--- src/rtl/trace_acc.sv ---
// ---------------------------------------------------------------------------
// trace_acc
//   Computes the trace (sum of the diagonal) of one square NxN matrix per
//   frame. Elements arrive row-major over a valid/ready input. The trace is
//   returned over a valid/ready output one clock after the last element.
//
//   Parameters
//     DW  input element width, signed
//     N   matrix dimension (>=2), a frame is N*N elements
//     OW  accumulator / output width, signed (>=DW)
//
//   Ports
//     clk        rising-edge clock
//     rst_n      asynchronous active-low reset
//     start      begin a new frame (IDLE, or DONE together with the out handshake)
//     clr        synchronous abort back to IDLE, partial sum dropped
//     in_valid   in_data valid
//     in_ready   high while accumulating
//     in_data    matrix element, row-major
//     out_valid  trace valid, held until accepted
//     out_ready  downstream accepts out_data
//     out_data   trace of the last complete frame
//     busy       state is not IDLE
//     sat        result was clipped (always 0 unless TRACE_SAT_EN)
//
//   Build option
//     TRACE_SAT_EN : saturating diagonal adds with a sticky per-frame sat
//                    flag. Undefined: modulo 2^OW wrap, sat tied to 0.
// ---------------------------------------------------------------------------
module trace_acc #(
  parameter int DW = 16,
  parameter int N  = 4,
  parameter int OW = 16
) (
  input  logic          clk,
  input  logic          rst_n,
  input  logic          start,
  input  logic          clr,
  input  logic          in_valid,
  output logic          in_ready,
  input  logic [DW-1:0] in_data,
  output logic          out_valid,
  input  logic          out_ready,
  output logic [OW-1:0] out_data,
  output logic          busy,
  output logic          sat
);

  localparam int CW = (N > 1) ? $clog2(N) : 1;
  localparam logic [CW-1:0] LAST = CW'(N - 1);

  typedef enum logic [1:0] {IDLE, ACCUM, DONE} state_t;

  state_t        state_reg;
  logic [CW-1:0] row_reg;
  logic [CW-1:0] col_reg;
  logic [OW-1:0] acc_reg;
  logic [OW-1:0] out_data_reg;
  logic          out_valid_reg;

  logic          xfer;
  logic          on_diag;
  logic          last_elem;
  logic [OW-1:0] acc_next;

  assign in_ready  = (state_reg == ACCUM);
  assign busy      = (state_reg != IDLE);
  assign xfer      = in_valid && in_ready;
  assign on_diag   = (row_reg == col_reg);
  assign last_elem = (row_reg == LAST) && (col_reg == LAST);
  assign out_valid = out_valid_reg;
  assign out_data  = out_data_reg;

`ifdef TRACE_SAT_EN
  logic          sat_acc_reg;   // sticky clip flag for the frame in progress
  logic          sat_reg;       // flag presented alongside out_data
  logic          clip_next;
  logic [OW:0]   sum_wide;

  // One extra bit of headroom: overflow shows up as the top two bits differing.
  assign sum_wide = {acc_reg[OW-1], acc_reg} + (OW+1)'($signed(in_data));

  always_comb begin
    acc_next  = acc_reg;
    clip_next = 1'b0;
    if (on_diag) begin
      acc_next = sum_wide[OW-1:0];
      if (sum_wide[OW] != sum_wide[OW-1]) begin
        clip_next = 1'b1;
        acc_next  = sum_wide[OW] ? {1'b1, {(OW-1){1'b0}}} : {1'b0, {(OW-1){1'b1}}};
      end
    end
  end

  assign sat = sat_reg;
`else
  always_comb begin
    acc_next = acc_reg;
    if (on_diag) begin
      acc_next = acc_reg + OW'($signed(in_data));
    end
  end

  assign sat = 1'b0;
`endif

  always_ff @(posedge clk or negedge rst_n) begin
    if (!rst_n) begin
      state_reg     <= IDLE;
      row_reg       <= '0;
      col_reg       <= '0;
      acc_reg       <= '0;
      out_data_reg  <= '0;
      out_valid_reg <= 1'b0;
`ifdef TRACE_SAT_EN
      sat_acc_reg   <= 1'b0;
      sat_reg       <= 1'b0;
`endif
    end else if (clr) begin
      // Abort: out_data (and sat) keep the last delivered result.
      state_reg     <= IDLE;
      row_reg       <= '0;
      col_reg       <= '0;
      acc_reg       <= '0;
      out_valid_reg <= 1'b0;
`ifdef TRACE_SAT_EN
      sat_acc_reg   <= 1'b0;
`endif
    end else begin
      case (state_reg)
        IDLE: begin
          if (start) begin
            state_reg <= ACCUM;
            row_reg   <= '0;
            col_reg   <= '0;
            acc_reg   <= '0;
`ifdef TRACE_SAT_EN
            sat_acc_reg <= 1'b0;
`endif
          end
        end

        ACCUM: begin
          if (xfer) begin
            acc_reg <= acc_next;
`ifdef TRACE_SAT_EN
            sat_acc_reg <= sat_acc_reg | clip_next;
`endif
            if (col_reg == LAST) begin
              col_reg <= '0;
              row_reg <= row_reg + 1'b1;
            end else begin
              col_reg <= col_reg + 1'b1;
            end
            if (last_elem) begin
              // Row must wrap explicitly: N need not be a power of two.
              row_reg       <= '0;
              state_reg     <= DONE;
              out_valid_reg <= 1'b1;
              out_data_reg  <= acc_next;
`ifdef TRACE_SAT_EN
              sat_reg       <= sat_acc_reg | clip_next;
`endif
            end
          end
        end

        DONE: begin
          if (out_valid_reg && out_ready) begin
            out_valid_reg <= 1'b0;
            if (start) begin
              // Back-to-back frame: no idle cycle between handshake and accumulation.
              state_reg <= ACCUM;
              row_reg   <= '0;
              col_reg   <= '0;
              acc_reg   <= '0;
`ifdef TRACE_SAT_EN
              sat_acc_reg <= 1'b0;
`endif
            end else begin
              state_reg <= IDLE;
            end
          end
        end

        default: state_reg <= IDLE;
      endcase
    end
  end

endmodule

--- config.mk ---
export PLATFORM = asap7
export DESIGN_NAME = trace_acc
export DESIGN_NICKNAME = d
export VERILOG_FILES = /design/src/rtl/trace_acc.sv
export SDC_FILE = /design/constraint.sdc
export NUM_CORES = 1
export LEC_CHECK = 0
export BUFFER_PORTS_ARGS = -buffer_cell BUFx2_ASAP7_75t_R
export CAP_MARGIN = 20
export CELL_PAD_IN_SITES_DETAIL_PLACEMENT = 2
export CELL_PAD_IN_SITES_GLOBAL_PLACEMENT = 2
export CORE_ASPECT_RATIO = 0.9
export CORE_UTILIZATION = 35
export CORNER = WC
export DETAILED_ROUTE_END_ITERATION = 6
export GPL_TIMING_DRIVEN = 0
export PLACE_DENSITY_LB_ADDON = 0.1
export SLEW_MARGIN = 20
export SYNTH_ARGS = -nofsm -noshare
export SYNTH_HDL_FRONTEND = slang
export SYNTH_SLANG_ARGS = --single-unit
--- constraint.sdc ---
# times in ps, capacitances in fF
create_clock -name clk -period 510 [get_ports clk]
set_input_delay 0 -clock clk [delete_from_list [all_inputs] [get_ports clk]]
set_output_delay 0 -clock clk [all_outputs]
set_load 1 [all_outputs]
# Yosys cells after proc, flatten, opt, wreduce, memory -nomap -nowiden
# Index checks and enable logic that the tools add are counted.
# word_totals
ff_bits	39
in_bits	22
elab_cells	63
# op_classes
n_addsub	3
n_eq_ne	10
muxes	31
bitwise	1
n_reduce_logical	12
# op_table
cell	count
$mux W16	5
$pmux W16 S3	1
$mux W2	16
$pmux W2 S3	3
$add A16 B16 Y16	1
$reduce_and A4 Y1	4
$eq A2 B2 Y1 const B	3
$ne A3 B2 Y1 const B	2
$ne A3 B3 Y1 const B	2
$mux W1	5
$add A2 B1 Y2 const B	2
$ne A4 B2 Y1 const B	1
$reduce_bool A4 Y1	1
$logic_and A1 B1 Y1	3
$reduce_and A3 Y1	1
$reduce_bool A3 Y1	1
$eq A2 B1 Y1 const B	1
$eq A2 B2 Y1	1
$logic_not A2 Y1	1
$pmux W1 S2	1
$reduce_bool A2 Y1	1
$not A1 Y1	1

# Depth between registers and ports, before layout
# Gate-level depths: netlist (run 1).
# logic_depth
depth_word	6
ltp_mapped	12

# Worst setup path after synthesis (run 1)
# OpenSTA, ideal clock, no wires.
# synth_path
path_type	register to register
startpoint	register acc_reg[1]
endpoint	register out_data_reg[9], in the netlist out_data[9]
t_arrival_ps	536.5
t_required_ps	498.8
slack_ps	-37.7
path_stages_with_launch	10
n_path_buf	1
cell_sequence	DFFASRHQNx1 > INVx4 > AO222x2 > OA211x2 > AO21x2 > AOI21x1 > XNOR2x2 > OR4x1 > OA211x2 > BUFx2
# synth_between
elab_chain_len	2
# synth_lines
item	line_no	source
start: declaration	57	logic [OW-1:0] acc_reg;
start signal: assignment	145	acc_reg <= acc_next;
$add A16 B16 Y16	100	acc_next = acc_reg + OW'($signed(in_data));
$mux W16	99	if (on_diag) begin
end signal: assignment	160	out_data_reg <= acc_next;
end: declaration	58	logic [OW-1:0] out_data_reg;
# Every way passes these cells.
# A chain may end at the register's enable or synchronous reset.

# Final worst setup path (run 1)
# layout_path
startpoint	register acc_reg[1]
endpoint	register out_data_reg[11], in the netlist out_data[11]
# Same word-level chain as after synthesis.

==> results, run 1 <==
- After clock tree synthesis, the clock-pin slew on the worst setup and hold paths is 41 ps.
- For this configuration, the core starts out at a cell density of 0.355.
- Dividing the synthesized area by the synthesized cell count gives 0.129 um^2.
- Once layout is complete, the utilization of the core stands at 0.434.
- The share of total power dissipated in combinational logic is 0.546.
- The critical path launch point is acc_reg[1]$_DFFE_PN0P_.
- The length in cells of the worst reg-to-reg path is 9.
- The largest fanout on the critical path is 4.
- The floorplan core area is 136 um^2.
- TritonCTS built the clock tree.
- The path type of the worst setup path is flip-flop to flip-flop.
- In this run the number of H-tree levels came out at 2.
- The number of global-route vias before repair was 3,895.
- The average routed wire per standard cell is 2.21 um.
- Setup violations remaining at the end of the flow were counted as 18.
- The number of cells on the critical path is 9.
- The number of DRC markers after the initial detailed-route iteration is 107.
- The switching power total is 0.0971 mW.
- The die width is 14.4 um.
- For this design, the sink count on the clock tree is 39.
- The number of pins exceeding their max-slew limit in the final report is 0.
- After global routing the overflow that remains totals 0.
- The synthesized instance count is 375.
- The sum of routed wire length over all layers is 1.27 mm.
- The number of placed I/O pins is 42.
- The worst supply voltage drop on vdd is 1.35 mV.
- For the pin with the worst max-slew slack, the measured transition is 161 ps.
- For this run, the register share of the synthesized area comes to 0.306.
- The worst slew slack as a fraction of its limit is 0.498.
- After floorplanning, the core was divided into 41 placement rows.
- The worst setup path is captured at a flip-flop.
- Counting distinct cell types in the post-synthesis netlist gives 37.
- The slowest stage of the critical path belongs to the cell DFFASRHQNx1.
- The area of combinational cells with multiple inputs is 30.5 um^2.
- The port buffer count is 38.
- In this design, the stage delay of the slowest critical-path cell is 110 ps.
- The post-detailed-placement half-perimeter wirelength is 951 um.
- The summed negative setup slack over all endpoints is -315 ps.
- The power density over the cells is 3970 nW/um^2.
- Relative to the synthesized area, the layout overhead comes to 22.2%.
- The end point of the critical path is out_data[11]$_DFFE_PN0P_.
- For this run, the top clock speed supported by timing is 1820 MHz.
- The sequential standard cell area is 14.8 um^2.
- The final routed DRC violation total is 0.
- Of the total power, the share spent switching nets is 0.414.
- The synthesized area is 48.4 um^2.
- After layout, the minimum clock period comes to 549 ps.
- The y dimension of the die is 13.2 um.
- The total number of yosys warnings is 1.
- The share of total power in sequential cells is 0.245.
- The critical path contains buffers and inverters numbering 2 combined.
- Entering global routing, the biggest net connects 40 pins.
- The die covers 189 um^2.
- Summing over every cut layer, the via total after detailed routing is 3,926.
- The number of buffers created by CTS is 5.
- At the end of routability-driven placement, the weighted congestion stood at 0.572.
- In this run the critical register-to-register path is captured at out_data[11]$_DFFE_PN0P_.
- The synthesized design contains 39 register bits.
- The maximum root-to-sink buffer count is 2.
- The worst clock skew is 7.14 ps.
- The filler cells instantiated in the layout total 898.
- The static leakage is 683 nW.
- The beginning of the worst register-to-register path is acc_reg[1]$_DFFE_PN0P_.
- The wire length of the first global-routing pass is 1.99 mm.
- The startpoint kind of the worst setup timing path is a flip-flop.
- Across all setup checks in the final design, the least slack found is -38.6 ps.
- The worst path required time is 566 ps.
- The fraction of the cycle the final worst path needs is 1.08.
- At the end of the flow, the number of nets in the layout was 516.
- The most numerous cell type found on the critical path is OA211x2.
- The total power is 0.235 mW.
- The dominant delay contributor by cell family on the critical path is compound AO/OA/AOI/OAI gates.
- The hold violation total from the final report was 0.
- Setup repair after global routing could not meet its margin everywhere.
- The antenna cell count is 0.
- The clock network fraction of total power is 0.209.
- For the worst setup path, the data arrival time is 605 ps.
- Before antenna repair, the detailed router went through 4 iterations.
- The minimum setup slack among reg-to-reg paths is -39 ps.
- Counting flops with an async set or reset pin after synthesis yields a share of 1.00.
- The most used flip-flop cell after synthesis is DFFASRHQNx1.
- The cell-internal power is 0.137 mW.
- For the worst-skew pair, the clock arrives at the later sink with an insertion delay of 86 ps.
- The critical path goes through INVx4, AO222x2, OA211x2, AO21x2, AOI221x1, BUFx3, XOR2x2, OA211x2, AOI211x1.
- The global router's overall resource usage is 0.0831.
- The per-cell via count in the routed design is 6.82.
- The number of nets still failing antenna checks after routing is 0.
- The checks that failed: setup timing.
- The fraction of layout instances using a drive strength above 1 is 0.451.
- The tool flagged a number of max-cap violations equal to 0.
- The run finished, with violations left.
- The buffer cell driving the clock tree root is BUFx4.
- The type of the tightest min-delay check is primary input to flip-flop.
## Yosys cell counts, drive strengths merged (2+ instances only)
master,instances,area share
MAJ,5,0.014
NOR2,12,0.022
AO32,5,0.012
AND3,18,0.033
OA21,11,0.023
AOI211,4,0.014
OR2,8,0.014
AO211,2,0.0096
BUF,17,0.027
AO22,7,0.019
XNOR2,28,0.093
OAI22,3,0.0090
DFFASRHQN,39,0.31
AND5,2,0.0048
INV,44,0.041
AND4,2,0.0042
OR4,8,0.017
OR3,11,0.020
AO21,38,0.069
XOR2,6,0.020
AND2,41,0.074
NAND3,4,0.013
OA211,14,0.034
NAND2,20,0.036
AO31,2,0.0096
OAI21,9,0.022
AOI21,9,0.022
## routing by layer
layer | global-route usage | vias up | share of wire | wire length [um]
M5 | 0.0215 | 0 | 0.026 | 33
M4 | 0.0194 | 35 | 0.037 | 47
M6 | 0 | 0 | 0 | 0
M3 | 0.175 | 134 | 0.51 | 655
M7 | 0 | - | 0 | 0
M1 | - | 1474 | - | -
M2 | 0.187 | 2283 | 0.42 | 537
## final cells by class
class,instances,share of cell area
buffer,14,0.0173
multi-input combinational,273,0.516
timing repair buffer,76,0.0977
tap,82,0.0405
tie,40,0.0296
sequential,39,0.250
clock buffer,6,0.0121
clock inverter,2,0.00296
inverter,44,0.0338
## cell usage in the layout, fill, tap and decap left out, types with 8 or more instances in the layout
cell type and instances:
AND2x2 37, AND3x1 18, AO21x1 37, AOI21x1 9
BUFx2 78, BUFx3 11, DFFASRHQNx1 39, INVx1 41
NAND2x1 19, NOR2x1 12, OA211x2 14, OA21x2 11
OAI21x1 9, OR2x2 8, OR3x1 11, OR4x1 8
TIEHIx1 39, XNOR2x2 28
## how the worst min path moves through the flow
stage | start | slack, ps | cells after the start | endpoint
final | in_data[1] | 3 | 4 | acc_reg[1]$_DFFE_PN0P_
after global placement | clr | 35 | 2 | out_valid$_DFFE_PN0P_
after global routing | in_data[0] | 3 | 4 | acc_reg[0]$_DFFE_PN0P_
after detailed placement | clr | 37 | 2 | out_valid$_DFFE_PN0P_
after CTS | in_data[0] | 2 | 4 | acc_reg[0]$_DFFE_PN0P_
after floorplan | rst_n | -28 | 0 | acc_reg[0]$_DFFE_PN0P_
## repair_timing
item / in CTS / in global routing
setup endpoints to repair: 21 / 22
setup buffers: 18 / 4
pin swaps: 25 / 23
hold endpoints to repair: 46 / 0
hold buffers: 18 / 0
## cell families (layout without fill, tap and decap cells)
group / after synthesis / in the layout / synth area share
buf+inv: 61 / 142 / 0.0681
flops: 39 / 39 / 0.306
compound gates: 107 / 107 / 0.256
fa+ha+maj: 6 / 6 / 0.0178
simple gates: 126 / 126 / 0.238
xor+xnor: 34 / 34 / 0.113
other cells: 2 / 40 / 0.00181
## worst register-to-register path, stage delays in order, from the launching register on
cell and delay, ps:
DFFASRHQNx1 110, INVx4 23, AO222x2 67, OA211x2 68, AO21x2 53, AOI221x1 45, BUFx3 41, XOR2x2 41
OA211x2 51, AOI211x1 21
## per-stage QoR
step                      instance area, um^2  worst slack (ps)  hold slack [ps]  std cells
after CTS                                58.8             -44.4             1.96        574
after floorplan                          50.1             -33.2            -28.2        413
after detailed placement                 55.3             -66.3             37.0        533
after global placement                   55.3             -62.9             35.4        533
after global routing                     59.1             -55.9             2.62        576
final                                    59.1             -38.6             3.15        576
## power groups by stage
stage	sequential [mW]	combinational [mW]	clock [mW]
after detailed placement	0.0596	0.117	0
after global routing	0.0580	0.134	0.0531
after floorplan	0.0584	0.0967	0
after global placement	0.0593	0.116	0
after CTS	0.0577	0.125	0.0500
final	0.0575	0.128	0.0491
No activity file was read; power rests on OpenSTA's default activity.
==> run 2, diff against run 1 <==
--- a/config.mk
+++ b/config.mk
@@ -13,9 +13,7 @@
 export CORE_UTILIZATION = 35
 export CORNER = WC
 export DETAILED_ROUTE_END_ITERATION = 6
-export GPL_TIMING_DRIVEN = 0
 export PLACE_DENSITY_LB_ADDON = 0.1
-export SLEW_MARGIN = 20
 export SYNTH_ARGS = -nofsm -noshare
 export SYNTH_HDL_FRONTEND = slang
 export SYNTH_SLANG_ARGS = --single-unit
==> run 2 against run 1 <==
The run still ends with setup timing unresolved. Global-route usage fell by 0.11 points. Register-to-register slack improved by 27 ps. Critical path type unchanged. Final area rose by 1.3%. Largest power group unchanged.
==> results, run 2 (same netlist as run 1, synthesis figures left out) <==
- The library cells used most frequently in the layout, excluding fill and tap cells, are BUFx2 (91), INVx1 (41), DFFASRHQNx1 (39), TIEHIx1 (39).
- The floorplan core area is 136 um^2 (unchanged).
- The TritonCTS clock tree is built.
- The remaining global-route overflow is 0 (unchanged).
- In this run the critical register-to-register path is captured at acc_reg[14]$_DFFE_PN0P_.
- The post-detailed-placement half-perimeter wirelength is 963 um (+1.3%).
- The launch instance of the worst min-delay path is in_data[6].
- The routability congestion estimate is 0.557 (-2.6%).
- The antenna cell count came to 0 (unchanged).
- The final design utilization is 0.439 (+0.00556).
- The length in cells of the worst reg-to-reg path is 11 (+2).
- The worst hold path belongs to the class primary input to flip-flop.
- The worst supply voltage drop on vdd is 1.41 mV (+5.1%).
- The initial core utilization was 0.355 (unchanged).
- The total length of routed M3 wires is 652 um (-0.46%).
- The maximum root-to-sink buffer count is 2 (unchanged).
- The worst path required time came to 569 ps (+3 ps).
- The row count is 41 (unchanged).
- The die width came to 14.4 um (unchanged).
- The y dimension of the die came to 13.2 um (unchanged).
- The hold violation total from the final report is 0 (unchanged).
- The placement-stage cell area is 57.0 um^2 (+3.1%).
- The port buffer count is 40 (+5.3%).
- The path with the worst hold slack has its endpoint at acc_reg[6]$_DFFE_PN0P_.
- The checks that failed: setup timing.
- The critical path in this run is classified as flip-flop to flip-flop.
- The maximum level of the CTS H-tree is 2 (unchanged).
- The beginning of the worst register-to-register path is acc_reg[0]$_DFFE_PN0P_.
- STA classifies the critical path startpoint as a flip-flop.
- The fraction of the cycle the final worst path needs is 1.02 (-0.0530).
- The global router's overall resource usage is 0.0820 (-0.00111).
- The fraction of layout instances using a drive strength above 1 is 0.459 (+0.00799).
- The sum of routed wire length over all layers was 1.26 mm (-1.3%).
- The worst slew slack as a fraction of its limit came to 0.344 (-0.154).
- The fmax is 1920 MHz (+5.2%).
- The area growth from synthesis to layout is 23.8%.
- The data arrival time at the worst-slack endpoint is 581 ps (-24 ps).
- The number of global-route vias before repair is 3,882 (-0.33%).
- The worst setup path is captured at a flip-flop.
- The worst path setup slack after routing came to -11.6 ps (+27.0 ps).
- The minimum setup slack among reg-to-reg paths is -12 ps (+27 ps).
- The number of iterations in the first detailed-routing pass is 2 (-2).
- The per-cell via count in the routed design was 6.55 (-3.9%).
- Leaving out fill and tap cells, the most frequent cell in the layout is BUFx2.
- The number of pins exceeding their max-slew limit in the final report came to 0 (unchanged).
- The final-report setup violation count is 11 (-7).
- The worst clock skew is 5.21 ps (-1.93 ps).
- The setup slack after placement is -28.2 ps (+38.2 ps).
- The area of the die was 189 um^2 (unchanged).
- The number of buffers created by CTS is 5 (unchanged).
- The static leakage is 702 nW (+2.8%).
- The buffer cell driving the clock tree root is BUFx4.
- The CTS clock-pin slew for the worst setup and hold paths is 39 ps (-2 ps).
- The average routed wire per standard cell is 2.14 um (-3.2%).
- The number of placed instances with taps included was 558 (+4.7%).
- The cell depth of the worst hold path is 3 (-1).
- The minimum clock period after layout is 522 ps (-27.0 ps).
- The number of placed I/O pins came to 42 (unchanged).
- The count of vias placed by the detailed router came to 3,844 (-2.1%).
- The slew at the pin with the worst max-slew slack is 210 ps (+49.2 ps).
- The latest clock arrival within the worst-skew pair is 85 ps (about the same).
- The final routed DRC violation total is 0 (unchanged).
- The largest fanout on the critical path is 5 (+1).
- The max-capacitance violation count is 0 (unchanged).
- The final non-filler cell area is 59.9 um^2 (+1.3%).
- The wire length of the first global-routing pass is 1.98 mm (-0.65%).
- The count of fill cells added during filler insertion was 946 (+5.3%).
- The number of DRC markers after the initial detailed-route iteration is 97 (-9.3%).
- Setup repair after global routing could not meet its margin everywhere.
- The total number of clock tree sinks is 39 (unchanged).
- The net count reported at finish is 527 (+2.1%).
- The summed negative setup slack over all endpoints is -76.0 ps (+239 ps).
- The M2 wire length is 531 um (-1.1%).
- The non-filler instance count after layout was 587 (+1.9%).
- The run finished, with violations left.
- The maximum number of pins on one net before global-route repair is 29 (-28%).
- The routed length on M4 came to 44 um (-6.4%).
- The power density over the cells is 4010 nW/um^2 (+1.1%).
- The number of nets still failing antenna checks after routing is 0 (unchanged).
run 2: changes by cell type in the layout (fill, tap and decap cells not counted):
cell and change:
NAND2x1 +1, BUFx2 +13, AO22x1 +1, BUFx3 -2
INVx3 -1, AO22x2 -1, BUFx8 +2, INVx5 -1
BUFx10 -1, NAND2x2 -1, INVx4 +1
run 2: layer usage:
layer	global-route usage	up-vias	share of wire
M1	-	1496	-
M2	0.184	2205	0.42
M3	0.175	112	0.52
M4	0.0194	31	0.035
M5	0.0176	0	0.022
M6	0	0	0
M7	0	-	0
run 2: final cells by class:
class                           instances  area [um^2]  share of cell area
Clock buffer                            7        0.860              0.0144
Clock inverter                          1       0.0875             0.00146
Inverter                               44         2.00              0.0334
Multi-Input combinational cell        273         30.4               0.508
Sequential cell                        39         14.8               0.247
Tap cell                               82         2.39              0.0399
Tie cell                               40         1.75              0.0292
Timing Repair Buffer                  101         7.57               0.126
run 2: critical path: stages (launching register included):
cell and delay [ps]:
DFFASRHQNx1 100, INVx2 21, AND2x4 31, FAx1 38, INVx1 23, MAJx2 47
AO211x2 44, NAND2x1 25, OA21x2 51, AOI211x1 32, OR4x1 62, NAND2x1 18
run 2: report_power, final:
part,leakage [nW],internal (mW),total (mW),switching (mW)
clock,16.3,0.0250,0.0515,0.0265
combinational,610,0.0670,0.132,0.0643
sequential,75.9,0.0513,0.0568,0.00550
total,702,0.143,0.240,0.0963
run 2: worst max-delay path by stage:
stage                           startpoint                 endpoint  slack [ps]  cells past startpoint
floorplan           acc_reg[1]$_DFFE_PN0P_  out_data[9]$_DFFE_PN0P_         -33                      9
global placement    acc_reg[0]$_DFFE_PN0P_  acc_reg[14]$_DFFE_PN0P_         -12                     11
detailed placement  acc_reg[0]$_DFFE_PN0P_  acc_reg[14]$_DFFE_PN0P_         -28                     11
CTS                 acc_reg[0]$_DFFE_PN0P_  acc_reg[14]$_DFFE_PN0P_         -18                     11
global route        acc_reg[0]$_DFFE_PN0P_  acc_reg[14]$_DFFE_PN0P_         -35                     11
finish              acc_reg[0]$_DFFE_PN0P_  acc_reg[14]$_DFFE_PN0P_         -12                     11
run 2: per-stage QoR:
stage	power [mW]	hold WS, ps
4_1_cts	0.240	0.648
3_3_place_gp	0.182	35.8
2_1_floorplan	0.155	-28.2
6_report	0.240	4.54
5_1_grt	0.251	0.00336
3_5_place_dp	0.184	36.2
run 2: timing repair:
item,CTS,global route
pin swaps,22,20
setup buffers,3,3
hold buffers,15,0
hold endpoints to repair,35,0
gates resized for setup,5,6
gates cloned,0,0
endpoints found under the setup margin,21,23
==> run 3, diff against run 2 <==
--- a/config.mk
+++ b/config.mk
@@ -13,7 +13,7 @@
 export CORE_UTILIZATION = 35
 export CORNER = WC
 export DETAILED_ROUTE_END_ITERATION = 6
-export PLACE_DENSITY_LB_ADDON = 0.1
+export PLACE_DENSITY = 0.82
 export SYNTH_ARGS = -nofsm -noshare
 export SYNTH_HDL_FRONTEND = slang
 export SYNTH_SLANG_ARGS = --single-unit
==> run 3 against run 2 <==
Wire length fell by 0.56%. Global-route usage shrank 0.19 points. Largest cell class unchanged. Power about the same. Sequential cell count unchanged. Highest routed layer unchanged. First-iteration DRC count fell by 16%. Sequential share of layout area is 0.060 points higher. The run still ends with setup timing unresolved.
==> results, run 3 (same netlist as run 1, synthesis figures left out) <==
- The run finished, with violations left.
- The final reports fail on setup timing.
- The post-detailed-placement half-perimeter wirelength is 962 um (about the same).
- The fmax is 1900 MHz (-0.78%).
- The dominant delay contributor by cell family on the critical path is simple AND/OR/NAND/NOR gates.
- In the layout the commonest cells are BUFx2 (90), INVx1 (41), DFFASRHQNx1 (39), TIEHIx1 (39).
- The routed length on M4 is 62 um (+41%).
- The share of total power in sequential cells is 0.239 (+0.002).
- The worst hold path belongs to the class primary input to flip-flop.
- The worst path setup slack after routing is -15.7 ps (-4.09 ps).
- The net count reported at finish is 525 (-0.38%).
- The cell that appears most often on the critical path is NAND2x1.
- The row count was 41 (unchanged).
- The fraction of the cycle the final worst path needs is 1.03 (+0.00803).
- The largest stage delay on the critical path is 101 ps (about the same).
- The worst register-to-register path ends at acc_reg[14]$_DFFE_PN0P_.
- The maximum level of the CTS H-tree is 2 (unchanged).
- The worst slew slack as a fraction of its limit is 0.503 (+0.159).
- The M2 wire length is 527 um (-0.75%).
- The area of the die is 189 um^2 (unchanged).
- The maximum number of pins on one net before global-route repair is 21 (-28%).
- The count of vias placed by the detailed router is 3,880 (+0.94%).
- The fraction of layout instances using a drive strength above 1 is 0.457 (-0.00215).
- The destination of the worst hold path is acc_reg[14]$_DFFE_PN0P_.
- The number of nets still failing antenna checks after routing is 0 (unchanged).
- The number of iterations in the first detailed-routing pass is 3 (+1).
- The wire length of the first global-routing pass is 1.97 mm (-0.46%).
- The average routed wire per standard cell is 2.14 um (-0.22%).
- The number of placed I/O pins is 42 (unchanged).
- The clock network fraction of total power is 0.217 (+0.003).
- The combinational share of power is 0.545 (-0.004).
- The die width is 14.4 um (unchanged).
- The minimum setup slack among reg-to-reg paths is -16 ps (-4 ps).
- The final-report setup violation count is 11 (unchanged).
- The fraction of power spent switching nets was 0.399 (-0.00211).
- The global router's overall resource usage is 0.0802 (-0.00186).
- The beginning of the worst register-to-register path is acc_reg[0]$_DFFE_PN0P_.
- The cell depth of the worst hold path is 5 (+2).
- The largest fanout on the critical path came to 5 (unchanged).
- The switching power total is 0.0957 mW (-0.60%).
- The CTS clock-pin slew for the worst setup and hold paths was 38 ps (about the same).
- The max-capacitance violation count came to 0 (unchanged).
- Among all stages on the critical path, the largest delay is contributed by DFFASRHQNx1.
- The latest clock arrival within the worst-skew pair was 84 ps (about the same).
- Setup repair after global routing could not meet its margin everywhere.
- The worst setup path is of the flip-flop to flip-flop kind.
- The per-cell via count in the routed design came to 6.63 (+1.3%).
- The data arrival time at the worst-slack endpoint is 584 ps (+3 ps).
- The power density over the cells is 4020 nW/um^2 (+0.17%).
- The routability congestion estimate came to 0.587 (+5.4%).
- The top layer reached by signal wires is M5.
- The slew at the pin with the worst max-slew slack is 159 ps (-50.9 ps).
- The remaining global-route overflow is 0 (unchanged).
- The floorplan core area is 136 um^2 (unchanged).
- The startpoint identified for the worst hold timing path is in_data[14].
- TritonCTS built the clock tree.
- The worst hold-check slack is 1.12 ps (-3.42 ps).
- The number of global-route vias before repair was 3,884 (+0.052%).
- The cell-internal power is 0.144 mW (+0.28%).
- The total number of clock tree sinks came to 39 (unchanged).
- The most common cell after layout, fill and taps aside is BUFx2.
- The y dimension of the die is 13.2 um (unchanged).
- The worst clock skew came to 4.85 ps (-0.356 ps).
- Walking the worst path, the cells encountered are INVx2, AND2x4, FAx1, INVx1, MAJx2, AO211x2, NAND2x1, OA21x2, AOI211x1, OR4x1, NAND2x1.
- The summed negative setup slack over all endpoints is -76.0 ps (+0.00550 ps).
- The static leakage was 700 nW (-0.39%).
- The initial core utilization is 0.355 (unchanged).
- The number of pins exceeding their max-slew limit in the final report is 0 (unchanged).
- The length in cells of the worst reg-to-reg path is 11 (unchanged).
- The worst path required time was 568 ps (about the same).
- STA classifies the critical path startpoint as a flip-flop.
- The number of buffers and inverters on the critical path is 2 (unchanged).
- The endpoint kind of the worst setup timing path is a flip-flop.
- The maximum root-to-sink buffer count was 2 (unchanged).
- The final routed DRC violation total was 0 (unchanged).
- The buffer cell driving the clock tree root is BUFx4.
- The number of DRC markers after the initial detailed-route iteration is 81 (-16%).
- The antenna cell count came to 0 (unchanged).
- The minimum clock period after layout is 526 ps (+4.09 ps).
- The number of buffers created by CTS is 5 (unchanged).
- The sum of routed wire length over all layers was 1.25 mm (-0.56%).
- The port buffer count is 40 (unchanged).
- The total length of routed M3 wires is 637 um (-2.3%).
- The total power is 0.240 mW (about the same).
- The worst supply voltage drop on vdd is 1.25 mV (-12%).
- The hold violation total from the final report is 0 (unchanged).
- The area growth from synthesis to layout is 23.5%.
-- run 3: changes by cell type in the layout (fill, tap and decap cells not counted) --
| cell | previous run | this run |
|---|---|---|
| INVx4 | 2 | 1 |
| BUFx10 | 0 | 1 |
| INVx3 | 0 | 1 |
| BUFx3 | 9 | 8 |
| BUFx2 | 91 | 90 |
| BUFx8 | 2 | 1 |
-- run 3: worst max path at each step --
stage,from,to,cells after the start
finish,acc_reg[0]$_DFFE_PN0P_,acc_reg[14]$_DFFE_PN0P_,11
global route,acc_reg[0]$_DFFE_PN0P_,acc_reg[14]$_DFFE_PN0P_,11
CTS,acc_reg[0]$_DFFE_PN0P_,acc_reg[14]$_DFFE_PN0P_,11
detailed placement,acc_reg[0]$_DFFE_PN0P_,acc_reg[14]$_DFFE_PN0P_,11
global placement,acc_reg[0]$_DFFE_PN0P_,acc_reg[14]$_DFFE_PN0P_,11
floorplan,acc_reg[1]$_DFFE_PN0P_,out_data[9]$_DFFE_PN0P_,9
-- run 3: worst min-delay path, cell delays in order --
cell and delay (ps):
BUFx2 23, BUFx2 35, AOI211x1 19, OR4x1 25, NAND2x1 11
-- run 3: final cells by class --
type | count | area, um^2
fillers | 913 | 76.6
multi-input cells | 273 | 30.4
flip-flops and latches | 39 | 14.8
inverters | 44 | 2.00
well taps | 82 | 2.39
repair buffers | 99 | 7.41
clock inverters | 1 | 0.0729
tie cells | 40 | 1.75
clock buffers | 7 | 0.889
-- run 3: stage by stage --
stage | instance area [um^2] | std cells | util | setup slack [ps]
CTS | 59.1 | 579 | 0.434 | -12.6
global placement | 56.8 | 555 | 0.417 | -8.84
finish | 59.7 | 585 | 0.438 | -15.7
floorplan | 50.1 | 413 | - | -33.2
detailed placement | 56.8 | 555 | 0.417 | -24.5
global route | 59.7 | 585 | 0.438 | -37.5
-- run 3: power by group through the flow --
stage / registers (mW) / clock network (mW) / logic, mW
3_3_place_gp: 0.0581 / 0 / 0.122
4_1_cts: 0.0571 / 0.0523 / 0.128
3_5_place_dp: 0.0585 / 0 / 0.124
6_report: 0.0573 / 0.0520 / 0.131
5_1_grt: 0.0578 / 0.0546 / 0.137
2_1_floorplan: 0.0584 / 0 / 0.0967
-- run 3: repair_timing --
action	CTS	global route
setup endpoints to repair	18	22
cloned	0	0
hold endpoints to repair	27	0
pin swaps	17	12
hold buffers	13	0
setup buffers	3	7
gates resized for setup	6	5
-- run 3: per-layer routing --
| metal | track usage | vias to the layer above |
|---|---|---|
| M7 | 0 | - |
| M2 | 0.181 | 2219 |
| M1 | - | 1492 |
| M5 | 0.0159 | 0 |
| M3 | 0.171 | 142 |
| M6 | 0 | 0 |
| M4 | 0.0185 | 27 |
